$ cat src/rtl/meter_pkg.sv
// meter_pkg: shared encodings and defaults for the parking meter front end.
// Imported by meter_ctrl; the scanner sees only VAL_W-wide values.
package meter_pkg;

  localparam int VAL_W = 20;
  localparam int MAX_VAL = 99;
  localparam int COIN1_VAL = 1;
  localparam int COIN5_VAL = 5;

  typedef enum logic [1:0] {
    IDLE  = 2'd0,
    ACCUM = 2'd1,
    RUN   = 2'd2,
    DONE  = 2'd3
  } state_t;

endpackage

$ cat src/rtl/edge_rise.sv
// edge_rise: registered rising-edge detector; prev resets high so a
// level held through reset is not seen as an edge.
module edge_rise (
  input  logic clk,
  input  logic rst_n,
  input  logic d,
  output logic pulse
);

  logic prev;

  always_ff @(posedge clk or negedge rst_n) begin
    if (!rst_n) prev <= 1'b1;
    else        prev <= d;
  end

  assign pulse = d & ~prev;

endmodule

$ cat src/rtl/meter_ctrl.sv
// meter_ctrl: coin accumulation, money-to-time conversion and 1 Hz
// countdown feeding the 4-digit display scanner.
module meter_ctrl #(
  parameter int TICK_DIV      = 1000,
  parameter int TIME_PER_YUAN = 2,
  parameter int MAX_VAL       = meter_pkg::MAX_VAL
) (
  input  logic                        clk,
  input  logic                        rst_n,
  input  logic                        coin1,
  input  logic                        coin5,
  input  logic                        start,
  input  logic                        clear,
  output logic [meter_pkg::VAL_W-1:0] time_left,
  output logic [meter_pkg::VAL_W-1:0] money,
  output logic                        running,
  output logic                        expired
);

  import meter_pkg::*;

  localparam int W1 = VAL_W + 1;
  localparam int PW = $clog2(TICK_DIV);
  localparam logic [W1-1:0] MAXW = W1'(MAX_VAL);
  localparam logic [PW-1:0] LAST = PW'(TICK_DIV - 1);

  logic c1_p;
  logic c5_p;
  logic st_p;
  logic cl_p;

  edge_rise u_c1 (.clk(clk), .rst_n(rst_n), .d(coin1), .pulse(c1_p));
  edge_rise u_c5 (.clk(clk), .rst_n(rst_n), .d(coin5), .pulse(c5_p));
  edge_rise u_st (.clk(clk), .rst_n(rst_n), .d(start), .pulse(st_p));
  edge_rise u_cl (.clk(clk), .rst_n(rst_n), .d(clear), .pulse(cl_p));

  state_t            state;
  logic [PW-1:0]     presc;
  logic              tick;
  logic              in_sess;
  logic [W1-1:0]     add;
  logic [W1-1:0]     credit;
  logic [W1-1:0]     m_sum;
  logic [W1-1:0]     t_sum;
  logic [VAL_W-1:0]  m_sat;
  logic [VAL_W-1:0]  t_sat;

  // IDLE and DONE start a fresh session, so they credit from zero
  always_comb begin
    in_sess = (state == ACCUM) || (state == RUN);
    tick    = (state == RUN) && (presc == LAST);
    add     = '0;
    if (c1_p) add = add + W1'(COIN1_VAL);
    if (c5_p) add = add + W1'(COIN5_VAL);
    credit  = add * W1'(TIME_PER_YUAN);
    m_sum   = add + (in_sess ? {1'b0, money} : '0);
    t_sum   = credit + (in_sess ? {1'b0, time_left} : '0) - W1'(tick);
    m_sat   = (m_sum > MAXW) ? MAXW[VAL_W-1:0] : m_sum[VAL_W-1:0];
    t_sat   = (t_sum > MAXW) ? MAXW[VAL_W-1:0] : t_sum[VAL_W-1:0];
  end

  always_ff @(posedge clk or negedge rst_n) begin
    if (!rst_n) begin
      state     <= IDLE;
      presc     <= '0;
      money     <= '0;
      time_left <= '0;
      running   <= 1'b0;
      expired   <= 1'b0;
    end else if (cl_p) begin
      state     <= IDLE;
      presc     <= '0;
      money     <= '0;
      time_left <= '0;
      running   <= 1'b0;
      expired   <= 1'b0;
    end else begin
      unique case (state)
        IDLE: begin
          if (add != '0) begin
            state     <= ACCUM;
            money     <= m_sat;
            time_left <= t_sat;
          end
        end
        ACCUM: begin
          money     <= m_sat;
          time_left <= t_sat;
          if (st_p && (m_sat != '0)) begin
            state   <= RUN;
            presc   <= '0;
            running <= 1'b1;
          end
        end
        RUN: begin
          money     <= m_sat;
          time_left <= t_sat;
          presc     <= tick ? '0 : presc + 1'b1;
          if (tick && (t_sat == '0)) begin
            state   <= DONE;
            running <= 1'b0;
            expired <= 1'b1;
          end
        end
        DONE: begin
          if (add != '0) begin
            state     <= ACCUM;
            money     <= m_sat;
            time_left <= t_sat;
            expired   <= 1'b0;
          end
        end
      endcase
    end
  end

endmodule

$ cat config.mk
export PLATFORM = ihp-sg13g2
export DESIGN_NAME = meter_ctrl
export DESIGN_NICKNAME = d
export VERILOG_FILES = /design/src/rtl/meter_pkg.sv /design/src/rtl/edge_rise.sv /design/src/rtl/meter_ctrl.sv
export SDC_FILE = /design/constraint.sdc
export NUM_CORES = 1
export LEC_CHECK = 0
export BUFFER_PORTS_ARGS = -buffer_cell sg13g2_buf_4
export CAP_MARGIN = 40
export CELL_PAD_IN_SITES_DETAIL_PLACEMENT = 1
export CELL_PAD_IN_SITES_GLOBAL_PLACEMENT = 2
export CORE_MARGIN = 35
export CORE_UTILIZATION = 30
export CTS_CLUSTER_DIAMETER = 30
export DETAILED_ROUTE_END_ITERATION = 8
export GPL_TIMING_DRIVEN = 0
export PLACE_DENSITY = 0.78
export SLEW_MARGIN = 10
export SYNTH_ARGS = -nofsm -noshare
export SYNTH_HDL_FRONTEND = slang
export SYNTH_HIERARCHICAL = 1
export SYNTH_SLANG_ARGS = --single-unit
$ cat constraint.sdc
create_clock -name clk -period 1.84 [get_ports clk]
set_clock_uncertainty 0.05 [all_clocks]
set_input_delay 0.092 -clock clk [delete_from_list [all_inputs] [get_ports clk]]
set_output_delay 0.092 -clock clk [all_outputs]
set_load 0.01 [all_outputs]
### After elaboration in Yosys (flattened, before gate mapping)

Index checks and enable logic that the tools add are counted.
Widths: inputs -> output; s select.

| cells by class | value |
|---|---|
| add/subtract/negate cells | 5 |
| $lt $le $gt $ge | 2 |
| equal/unequal tests | 8 |
| muxes and demuxes | 29 |
| bitwise logic cells | 8 |
| reductions and logical operators | 16 |

Operators by type and width:

| cell | count |
|---|---|
| $mux 20 | 8 |
| $pmux 20 s2 | 2 |
| $add 21x20->21 | 2 |
| $gt 21x7->1 const B | 2 |
| $mux 10 | 3 |
| $add 21x3->21 const B | 1 |
| $mux 21 | 1 |
| $reduce_bool 21->1 | 1 |
| $sub 21x1->21 | 1 |
| $logic_not 20->1 | 1 |
| $pmux 10 s2 | 1 |
| $reduce_bool 20->1 | 1 |
| $add 10x1->10 const B | 1 |
| $eq 10x10->1 const B | 1 |
| $reduce_and 3->1 | 3 |
| $mux 2 | 4 |
| $mux 1 | 7 |
| $ne 3x2->1 const B | 2 |
| $pmux 2 s3 | 1 |
| $reduce_bool 3->1 | 2 |
| $and 1x1->1 | 4 |
| $eq 2x2->1 const B | 2 |
| $not 1->1 | 4 |
| $pmux 1 s2 | 2 |
| 8 further kinds | 11 |

| word-level totals | value |
|---|---|
| flip-flop bits (word level) | 58 |
| bits of input ports | 6 |
| word-level logic and storage cells | 78 |

### Longest topological paths before layout

Gate-level depths: netlist of run 1.

| depth | value |
|---|---|
| depth in word-level cells | 14 |
| mapped depth | 13 |

### By module

Netlist of run 1, hierarchy kept.

Modules (own cells, without submodules):

| module | instances | cells each | area each (µm²) | sequential area each (µm²) |
|---|---|---|---|---|
| meter_ctrl | 1 | 342 | 4,256.3 | 1,371.7 |
| edge_rise | 4 | 3 | 63.5 | 49.0 |

### Worst setup path before layout of run 1

Ideal clock, no wire load.

| path | value |
|---|---|
| path type | reg2reg |
| start | register state[1] |
| end | register running |
| library setup time | 119 ps |
| arrival time | 1,722 ps |
| slack | -52 ps |
| stages on the path, launching flop included | 12 |
| buffers on the path | 1 |
| clock period less this slack | 1,892 ps |
| cell sequence | dfrbpq_1 -> xor2_1 -> buf_8 -> nand3_1 -> a22oi_1 -> a21oi_2 -> o21ai_1 -> mux2_1 -> mux2_1 -> nand2_2 -> nand4_1 -> nor2b_1 |

| on the way | value |
|---|---|
| word-level cells in the longest chain between the ends | 11 |
| elaborated cells between the ends (all ways) | 23 |
| classes of those cells | add/sub (3); order compare (2); eq/ne (4); mux (6); reduce/logical (8) |

RTL lines:

| item | RTL line | text |
|---|---|---|
| start: declaration | meter_ctrl.sv:37 | `state_t state;` |
| start signal: assignment | meter_ctrl.sv:64 | `state <= IDLE;` |
| start signal: assignment | meter_ctrl.sv:71 | `state <= IDLE;` |
| start signal: assignment | meter_ctrl.sv:81 | `state <= ACCUM;` |
| $eq 2x1->1 or $eq 2x2->1 (tied branches) | meter_ctrl.sv:50, meter_ctrl.sv:78, meter_ctrl.sv:51 |  |
| $logic_or 1x1->1 | meter_ctrl.sv:50 | `in_sess = (state == ACCUM) \|\| (state == RUN);` |
| $mux 20 | meter_ctrl.sv:57 | `t_sum = credit + (in_sess ? {1'b0, time_left} : '0) - W1'(tick);` |
| $add 21x20->21 | meter_ctrl.sv:57 |  |
| $sub 21x1->21 | meter_ctrl.sv:57 |  |
| $gt 21x7->1 | meter_ctrl.sv:59 | `t_sat = (t_sum > MAXW) ? MAXW[VAL_W-1:0] : t_sum[VAL_W-1:0];` |
| $mux 20 | meter_ctrl.sv:59 |  |
| $logic_not 20->1 | meter_ctrl.sv:99 | `if (tick && (t_sat == '0)) begin` |
| $logic_and 1x1->1 | meter_ctrl.sv:99 |  |
| $ne 3x2->1 (no source line) | n/a |  |
| $reduce_and 3->1 (no source line) | n/a |  |
| end signal: assignment | meter_ctrl.sv:75 | `running <= 1'b0;` |
| end signal: assignment | meter_ctrl.sv:92 | `running <= 1'b1;` |
| end signal: assignment | meter_ctrl.sv:101 | `running <= 1'b0;` |
| end: declaration | meter_ctrl.sv:16 | `output logic running,` |

Parallel ways exist; a longest one is shown, timed or not.
A chain may end at the register's enable or synchronous reset.

### Final worst setup path of run 1

| path | value |
|---|---|
| start | register u_c1.prev |
| end | register time_left[1] (netlist bit) |

| on the way | value |
|---|---|
| word-level cells in the longest chain between the ends | 12 |
| elaborated cells between the ends (all ways) | 14 |
| classes of those cells | add/sub (3); order compare (1); eq/ne (1); mux (6); bitwise (2); reduce/logical (1) |

RTL lines:

| item | RTL line | text |
|---|---|---|
| start: declaration | edge_rise.sv:10 | `logic prev;` |
| start signal: assignment | edge_rise.sv:13 | `if (!rst_n) prev <= 1'b1;` |
| start signal: assignment | edge_rise.sv:14 | `else prev <= d;` |
| $not 1->1 (*) | edge_rise.sv:17 | `assign pulse = d & ~prev;` |
| $and 1x1->1 (*) | edge_rise.sv:17 |  |
| net c1_p | meter_ctrl.sv:27 | `logic c1_p;` |
| $mux 1 (*) | meter_ctrl.sv:53 | `if (c1_p) add = add + W1'(COIN1_VAL);` |
| $add 21x3->21 | meter_ctrl.sv:54 | `if (c5_p) add = add + W1'(COIN5_VAL);` |
| $mux 21 (*) | meter_ctrl.sv:54 |  |
| $add 21x20->21 | meter_ctrl.sv:57 |  |
| $sub 21x1->21 | meter_ctrl.sv:57 |  |
| $gt 21x7->1 | meter_ctrl.sv:59 |  |
| $mux 20 | meter_ctrl.sv:59 |  |
| $mux 20 | meter_ctrl.sv:80, meter_ctrl.sv:106 |  |
| $pmux 20 s2 | meter_ctrl.sv:78 | `unique case (state)` |
| $mux 20 | meter_ctrl.sv:70 | `end else if (cl_p) begin` |
| end signal: assignment | meter_ctrl.sv:83 | `time_left <= t_sat;` |
| end signal: assignment | meter_ctrl.sv:88 | `time_left <= t_sat;` |
| end signal: assignment | meter_ctrl.sv:109 | `time_left <= t_sat;` |
| end: declaration | meter_ctrl.sv:14 | `output logic [meter_pkg::VAL_W-1:0] time_left,` |

Mark *: on every way through the listed nets, which the timed path passes. The rest lies on a longest branch. The select of a mux whose other input is x is not followed.

==> flow_summary_export.csv, run 1 <==
group,metric,value,unit
pwr,power_frac_clock,0.127,
timing,rsz0062_at_grt,"true",
routing,route.metal4.wl,578,µm
routing,drt-pass1-iter-count,4,
synth,synth_comb_area_leader,"simple AND/OR/NAND/NOR gates",
timing,finalCritPeriodShare,1.19,
global_routing,first_global_vias,2901,
pwr,p_leak,0.486,µW
timing,whs,146,ps
job,cap_violations,0,
routing,drt_iter0_drc,160,
pwr,p_int,2030,µW
clocking,clockRootBuffer,"buf_4",
finish,mostFrequentLayoutCell,"buf_1",
placed_design,portBuffers,21,
routing,vias_per_cell,5.76,
global_routing,grt-ovfl-total,0,
floorplan,die_h,193,µm
clocking,clkSinkCount,32,
global_routing,grt_max_degree,9,
pwr,total_power,3160,µW
floorplan,dieArea,0.0371,mm²
routing,ant_nets,0,
routing,wl_metal2,7.45,mm
finish,final_cell_area,0.00615,mm²
timing,hold_violations,0,
global_routing,grtUsageTotal,0.0476,
clocking,cts_tree,"done",
timing,drv_fanout,0,
pwr,power_density,513,mW/mm²
synth,synth-compound-area-share,0.195,
timing,max_slew_margin,0.891,
floorplan,start_util,0.314,
routing,routed-via-count,2874,
pwr,seqPwrFrac,0.377,
synth,synth_xor_xnor_area_share,0.0547,
placed_design,dp_hpwl,9.78,mm
pwr,switchingPower,1120,µW
finish,drive_above_1_share,0.202,
finish,final_cell_mix,"buf_1 (96), buf_4 (35), o21ai_1 (34)",
timing,tightest_slew,274,ps
clocking,path_clk_slew,50,ps
routing,wirelength,13.7,mm
setup_path,arrival,2250,ps
setup_path,worstPathMaxFanout,5,
synth,ys_warn_count,7,
global_routing,grt_pass1_wl,20.1,mm
timing,setup_viol,22,
global_routing,antenna_found_initial,0,
setup_path,worst-endpoint-required,1900,ps
routing,drc,0,
setup_path,critPathLaunchType,"flip-flop",
clocking,clk_path_buf_depth,2,
timing,setup_ws,-346,ps
clocking,cts_buffers,9,
synth,synth_top_cell_by_area,"dfrbpq_1",
finish,antenna_cells,0,
timing,timing.fmax,458,MHz
outcome,outcome,"complete, but fails checks",
synth,ys_seq_elements,32,
finish,fillCellCount,1111,
timing,final.min_clock_period,2190,ps
setup_path,worst-setup-path-type,"reg -> reg",
clocking,clock_latency,230,ps
synth,synth.avg_cell_area,12.7,µm²
outcome,failed_checks,"negative setup slack",
floorplan,die_w,193,µm
clocking,htreeDepth,3,
floorplan,nWellTaps,0,
floorplan,num_rows,31,
floorplan,core_region_area,0.0143,mm²
pwr,p_sw_frac,0.356,
pwr,vdd_drop_max,3.33,mV
synth,netlist_area,0.00451,mm²
placed_design,gp_congestion,0.507,
synth,ys.flop_type,"dfrbpq_1",
synth,synth-seq-area-share,0.348,
setup_path,cp-end-kind,"flip-flop",
synth,synth.mux.area_fraction,0.0121,
placed_design,placed_cell_area,0.00516,mm²
synth,yosys.cell_types.count,35,
synth,synth_top_area_frac,0.348,
routing,wl_per_cell,27.5,µm
pwr,comb_power_share,0.496,
routing,dr_wl_metal3,5.70,mm
finish,area_growth,36.4,%
floorplan,io_pins,48,
synth,yosys.area_share.simple,0.292,
timing,report.final.slew_viol_count,0,
synth,synthTopCellsByArea,"dfrbpq_1 (35%), o21ai_1 (6.8%), a21oi_1 (6.4%)",
finish,final_net_count,501,
finish,final_util,0.429,
synth,syn_inst,354,
min_path,hp-class,"in -> async",
## cells in the mapped netlist (6+ instances only)
cell type and count:
nor2b_1 6, and2_1 12, nand2b_1 7, nand3_1 18, nor3_1 15, a21oi_1 32, nor2_1 40, xnor2_1 12
buf_1 36, inv_1 18, nand2_1 29, nand4_1 7, a21o_1 8, dfrbpq_1 32, a22oi_1 7, o21ai_1 34
## per-stage QoR
stage / worst slack (ps) / instances / setup TNS (ps)
after floorplan: 2.91 / 379 / 0
after global placement: -360 / 400 / -4880
after detailed placement: -554 / 421 / -9120
after CTS: -185 / 478 / -1530
after global routing: -511 / 499 / -7260
final: -346 / 499 / -4090
## final timing paths
check | from | to | slack (ps) | cells after the start
setup reg to reg | u_c1/prev | time_left[1] | -350 | 16
min in group clk | presc[2] | presc[2] | 280 | 2
setup / recovery | u_c1/prev | time_left[1] | -350 | 16
hold / removal | rst_n | money[6] | 150 | 2
max in group asynchronous | rst_n | u_st/prev | 1030 | 4
hold reg to reg | presc[2] | presc[2] | 280 | 2
## critical path, cell delays in order (launching register included)
cell and delay, ps:
dfrbpq_1 170, and2_1 90, buf_8 80, buf_16 60, xor2_1 160, nand3_1 160, buf_1 110, a22oi_1 150
a21oi_2 140, nor3_1 150, a221oi_1 60, buf_2 120, nor3_2 100, a221oi_1 90, a21o_2 210, buf_2 100
a21oi_2 50
## layer usage
metal,vias to the layer above,part of all wire,GRT usage
Metal1,1468,-,-
Metal5,-,0,0
Metal4,0,0.042,0.000473
Metal2,1325,0.54,0.124
Metal3,81,0.42,0.0716
## final cells by class
cell class	instances	area, µm²	area share
inverter	19	109	0.0177
clock buffer	15	174	0.0283
sequential	32	1570	0.255
tie	26	189	0.0307
timing repair buffer	105	1090	0.178
buffer	42	385	0.0625
multi-input combinational	260	2630	0.428
## flip-flops by register name (all words and copies together) (netlist names)
name       count
money          7
u_c1/prev      1
state          2
expired        1
u_st/prev      1
u_cl/prev      1
time_left      7
running        1
presc         10
u_c5/prev      1
## power by group through the flow
| stage | registers, µW | clock network [µW] | logic [µW] |
|---|---|---|---|
| floorplan | 1210 | 0 | 808 |
| global placement | 1220 | 0 | 1170 |
| detailed placement | 1210 | 0 | 1240 |
| CTS | 1190 | 416 | 1410 |
| global route | 1200 | 453 | 1710 |
| finish | 1190 | 402 | 1570 |
## repair_timing
item / CTS / global route
pin swaps: 18 / 27
hold buffers: 4 / 0
endpoints found under the setup margin: 23 / 23
hold endpoints to repair: 4 / 0
setup buffers: 38 / 21
resized for setup: 32 / 34
## cell families after synthesis
family | after synthesis
muxes | 3
AOI/OAI and AO/OA | 88
xor gates and xnor gates | 17
buffers and inverters | 61
other | 1
and+or+nand+nor | 152
DFF | 32
Power figures use the tool's default switching activity.
==> inputs of run 2 (changes only) <==
--- a/config.mk
+++ b/config.mk
@@ -5,12 +5,13 @@
 export SDC_FILE = /design/constraint.sdc
 export NUM_CORES = 1
 export LEC_CHECK = 0
+export ABC_AREA = 1
 export BUFFER_PORTS_ARGS = -buffer_cell sg13g2_buf_4
 export CAP_MARGIN = 40
 export CELL_PAD_IN_SITES_DETAIL_PLACEMENT = 1
 export CELL_PAD_IN_SITES_GLOBAL_PLACEMENT = 2
 export CORE_MARGIN = 35
-export CORE_UTILIZATION = 30
+export CORE_UTILIZATION = 29
 export CTS_CLUSTER_DIAMETER = 30
 export DETAILED_ROUTE_END_ITERATION = 8
 export GPL_TIMING_DRIVEN = 0
==> flow_summary_export.csv, run 2 <==
group,metric,value,unit
outcome,outcome,"complete, but fails checks",
outcome,failed_checks,"negative setup slack",
setup_path,cp-end-kind,"flip-flop",
setup_path,worst-setup-path-type,"reg -> reg",
finish,area_growth,39.0,%
routing,ant_nets,0,
synth,syn_inst,341,
synth,synth_top_area_frac,0.381,
clocking,cts_buffers,9,
clocking,path_clk_slew,40,ps
floorplan,start_util,0.305,
synth,synthTopCellsByArea,"dfrbpq_1 (38%), nand2_1 (11%), nor2_1 (6.3%)",
synth,ys.flop_type,"dfrbpq_1",
finish,largest_reg_flops,10,
global_routing,grt_max_degree,9,
timing,drv_fanout,0,
global_routing,grt_pass1_wl,17.0,mm
placed_design,portBuffers,21,
placed_design,dp.cells,394,
job,cap_violations,0,
routing,drt-pass1-iter-count,4,
global_routing,grt-ovfl-total,0,
finish,drive_above_1_share,0.276,
floorplan,nWellTaps,0,
global_routing,grtUsageTotal,0.0417,
placed_design,dp_slack,-511,ps
global_routing,first_global_vias,2584,
clocking,htreeDepth,3,
setup_path,critPathLaunchType,"flip-flop",
timing,whs,154,ps
min_path,min_path_cells,6,
setup_path,worstPathMaxFanout,4,
pwr,total_power,4290,µW
clocking,clkSinkCount,32,
synth,netlist_area,0.00412,mm²
setup_path,arrival,2150,ps
clocking,cts_tree,"done",
finish,reg_top3,"presc: 10 flops, money: 7 flops, time_left: 7 flops",
finish,final_cell_mix,"buf_1 (94), inv_1 (40), nand2_2 (40)",
min_path,min_to,"expired",
finish,antenna_cells,0,
synth,synth.avg_cell_area,12.1,µm²
synth,yosys.cell_types.count,25,
min_path,hp-class,"in -> reg",
synth,ys_warn_count,7,
pwr,vdd_drop_max,11.8,mV
routing,wirelength,11.3,mm
floorplan,io_pins,48,
pwr,power_density,750,mW/mm²
routing,drc,0,
synth,synth-seq-area-share,0.381,
timing,finalCritPeriodShare,1.15,
finish,fillCellCount,1044,
routing,drt_iter0_drc,74,
timing,timing.fmax,473,MHz
setup_path,reg2reg_to,"time_left[4]",
timing,tightest_slew,332,ps
routing,vias_per_cell,5.13,
clocking,clockRootBuffer,"buf_4",
setup_path,rr_worst_depth,20,
synth,ys_seq_elements,32,
timing,final.min_clock_period,2110,ps
setup_path,worst-endpoint-required,1880,ps
floorplan,die_h,189,µm
min_path,min_from,"clear",
timing,rsz0062_at_grt,"true",
clocking,clk_path_buf_depth,2,
setup_path,r2r-start,"state[1]",
timing,max_slew_margin,0.867,
finish,final_cells,479,
clocking,clock_latency,230,ps
pwr,p_leak,0.462,µW
floorplan,num_rows,30,
timing,report.final.slew_viol_count,0,
global_routing,antenna_found_initial,0,
routing,wl_per_cell,23.6,µm
floorplan,core_region_area,0.0135,mm²
finish,mostFrequentLayoutCell,"buf_1",
placed_design,gp_congestion,0.504,
synth,netlist_top_cells_count,"nand2_1 (62), inv_1 (46), nor2_1 (36), dfrbpq_1 (32)",
synth,synth.most_common_cell,"nand2_1",
setup_path,rrSetupSlack,-270,ps
routing,routed-via-count,2456,
floorplan,dieArea,0.0358,mm²
finish,final_net_count,487,
finish,regMostFlops,"presc",
timing,setup_ws,-273,ps
floorplan,die_w,189,µm
timing,hold_violations,0,
timing,setup_viol,21,
placed_design,dp_hpwl,8.09,mm
synth,synth_top_cell_by_area,"dfrbpq_1",
==> run 2: cell count changes after synthesis, moves of 5 or more <==
cell     delta
nor3_1      -9
buf_1       -8
and2_1     -11
xnor2_1     -5
a22oi_1     -7
a21oi_1    -12
inv_1      +28
nand2_1    +33
or2_1       -5
nand2_2    +14
nand3_1    +10
o21ai_1    -12
==> run 2: power breakdown <==
group / switching, µW / total [µW] / internal (µW)
clock network: 164 / 343 / 178
registers: 95.5 / 1320 / 1220
logic: 1420 / 2630 / 1220
==> run 2: worst max path at each step <==
stage	end	slack (ps)	cells past startpoint	start
5_1_grt	state[0]	-410	19	state[1]
2_1_floorplan	state[0]	70	20	state[1]
3_5_place_dp	presc[2]	-510	18	state[1]
6_report	time_left[4]	-270	20	state[1]
4_1_cts	presc[2]	-240	18	state[1]
3_3_place_gp	running	-390	17	state[1]
==> run 2: per-layer routing <==
layer   global-route usage  wire, µm  part of all wire  vias to the layer above
Metal1                   -         -                 -                     1322
Metal2               0.104      6210              0.55                     1101
Metal3              0.0655      4850              0.43                       33
Metal4             0.00120       238             0.021                        0
Metal5                   0         0                 0                        -
==> run 2: critical path: stages, from the launching register on <==
cell	delay [ps]
dfrbpq_2	210
buf_8	80
xor2_1	120
buf_2	130
nand3_1	160
nand2_2	100
nor2b_1	50
o21ai_1	150
nand2_2	80
nand2_2	40
nand3_1	90
buf_1	100
nand2_2	60
nor2_2	40
nand2_2	40
nand2_2	70
buf_2	100
buf_8	80
inv_2	40
nand4_1	130
o21ai_1	70
==> run 2: metrics by stage <==
stage | cell area, µm² | util | setup TNS [ps]
finish | 5720 | 0.424 | -3790
global route | 5720 | 0.424 | -7950
detailed placement | 4650 | 0.345 | -9530
floorplan | 4300 | - | 0
global placement | 4600 | 0.341 | -5170
CTS | 5520 | 0.409 | -4380
==> run 2: timing repair <==
item                       in CTS  in global routing
gates resized for setup        46                 31
pin swaps                      34                 39
setup buffers                  69                 30
hold endpoints to repair        4                  0
hold buffers                    4                  0
setup endpoints to repair      27                 28
==> run 2: kinds of logic (layout without fill, tap and decap cells) <==
group | Yosys count | in the layout | synth area share
AOI/OAI and AO/OA | 49 | 49 | 0.115
xor gates and xnor gates | 10 | 10 | 0.0353
buffers and inverters | 80 | 193 | 0.127
DFF | 32 | 32 | 0.381
other | 1 | 26 | 0.00176
and+or+nand+nor | 169 | 169 | 0.340
==> run 2: layout make-up <==
cell class / instances / area (µm²) / area share
Multi-Input combinational cell: 228 / 2250 / 0.394
Sequential cell: 32 / 1570 / 0.275
Timing Repair Buffer: 105 / 1070 / 0.186
Inverter: 50 / 294 / 0.0514
Buffer: 29 / 218 / 0.0381
Tie cell: 26 / 189 / 0.0330
Clock buffer: 9 / 131 / 0.0228
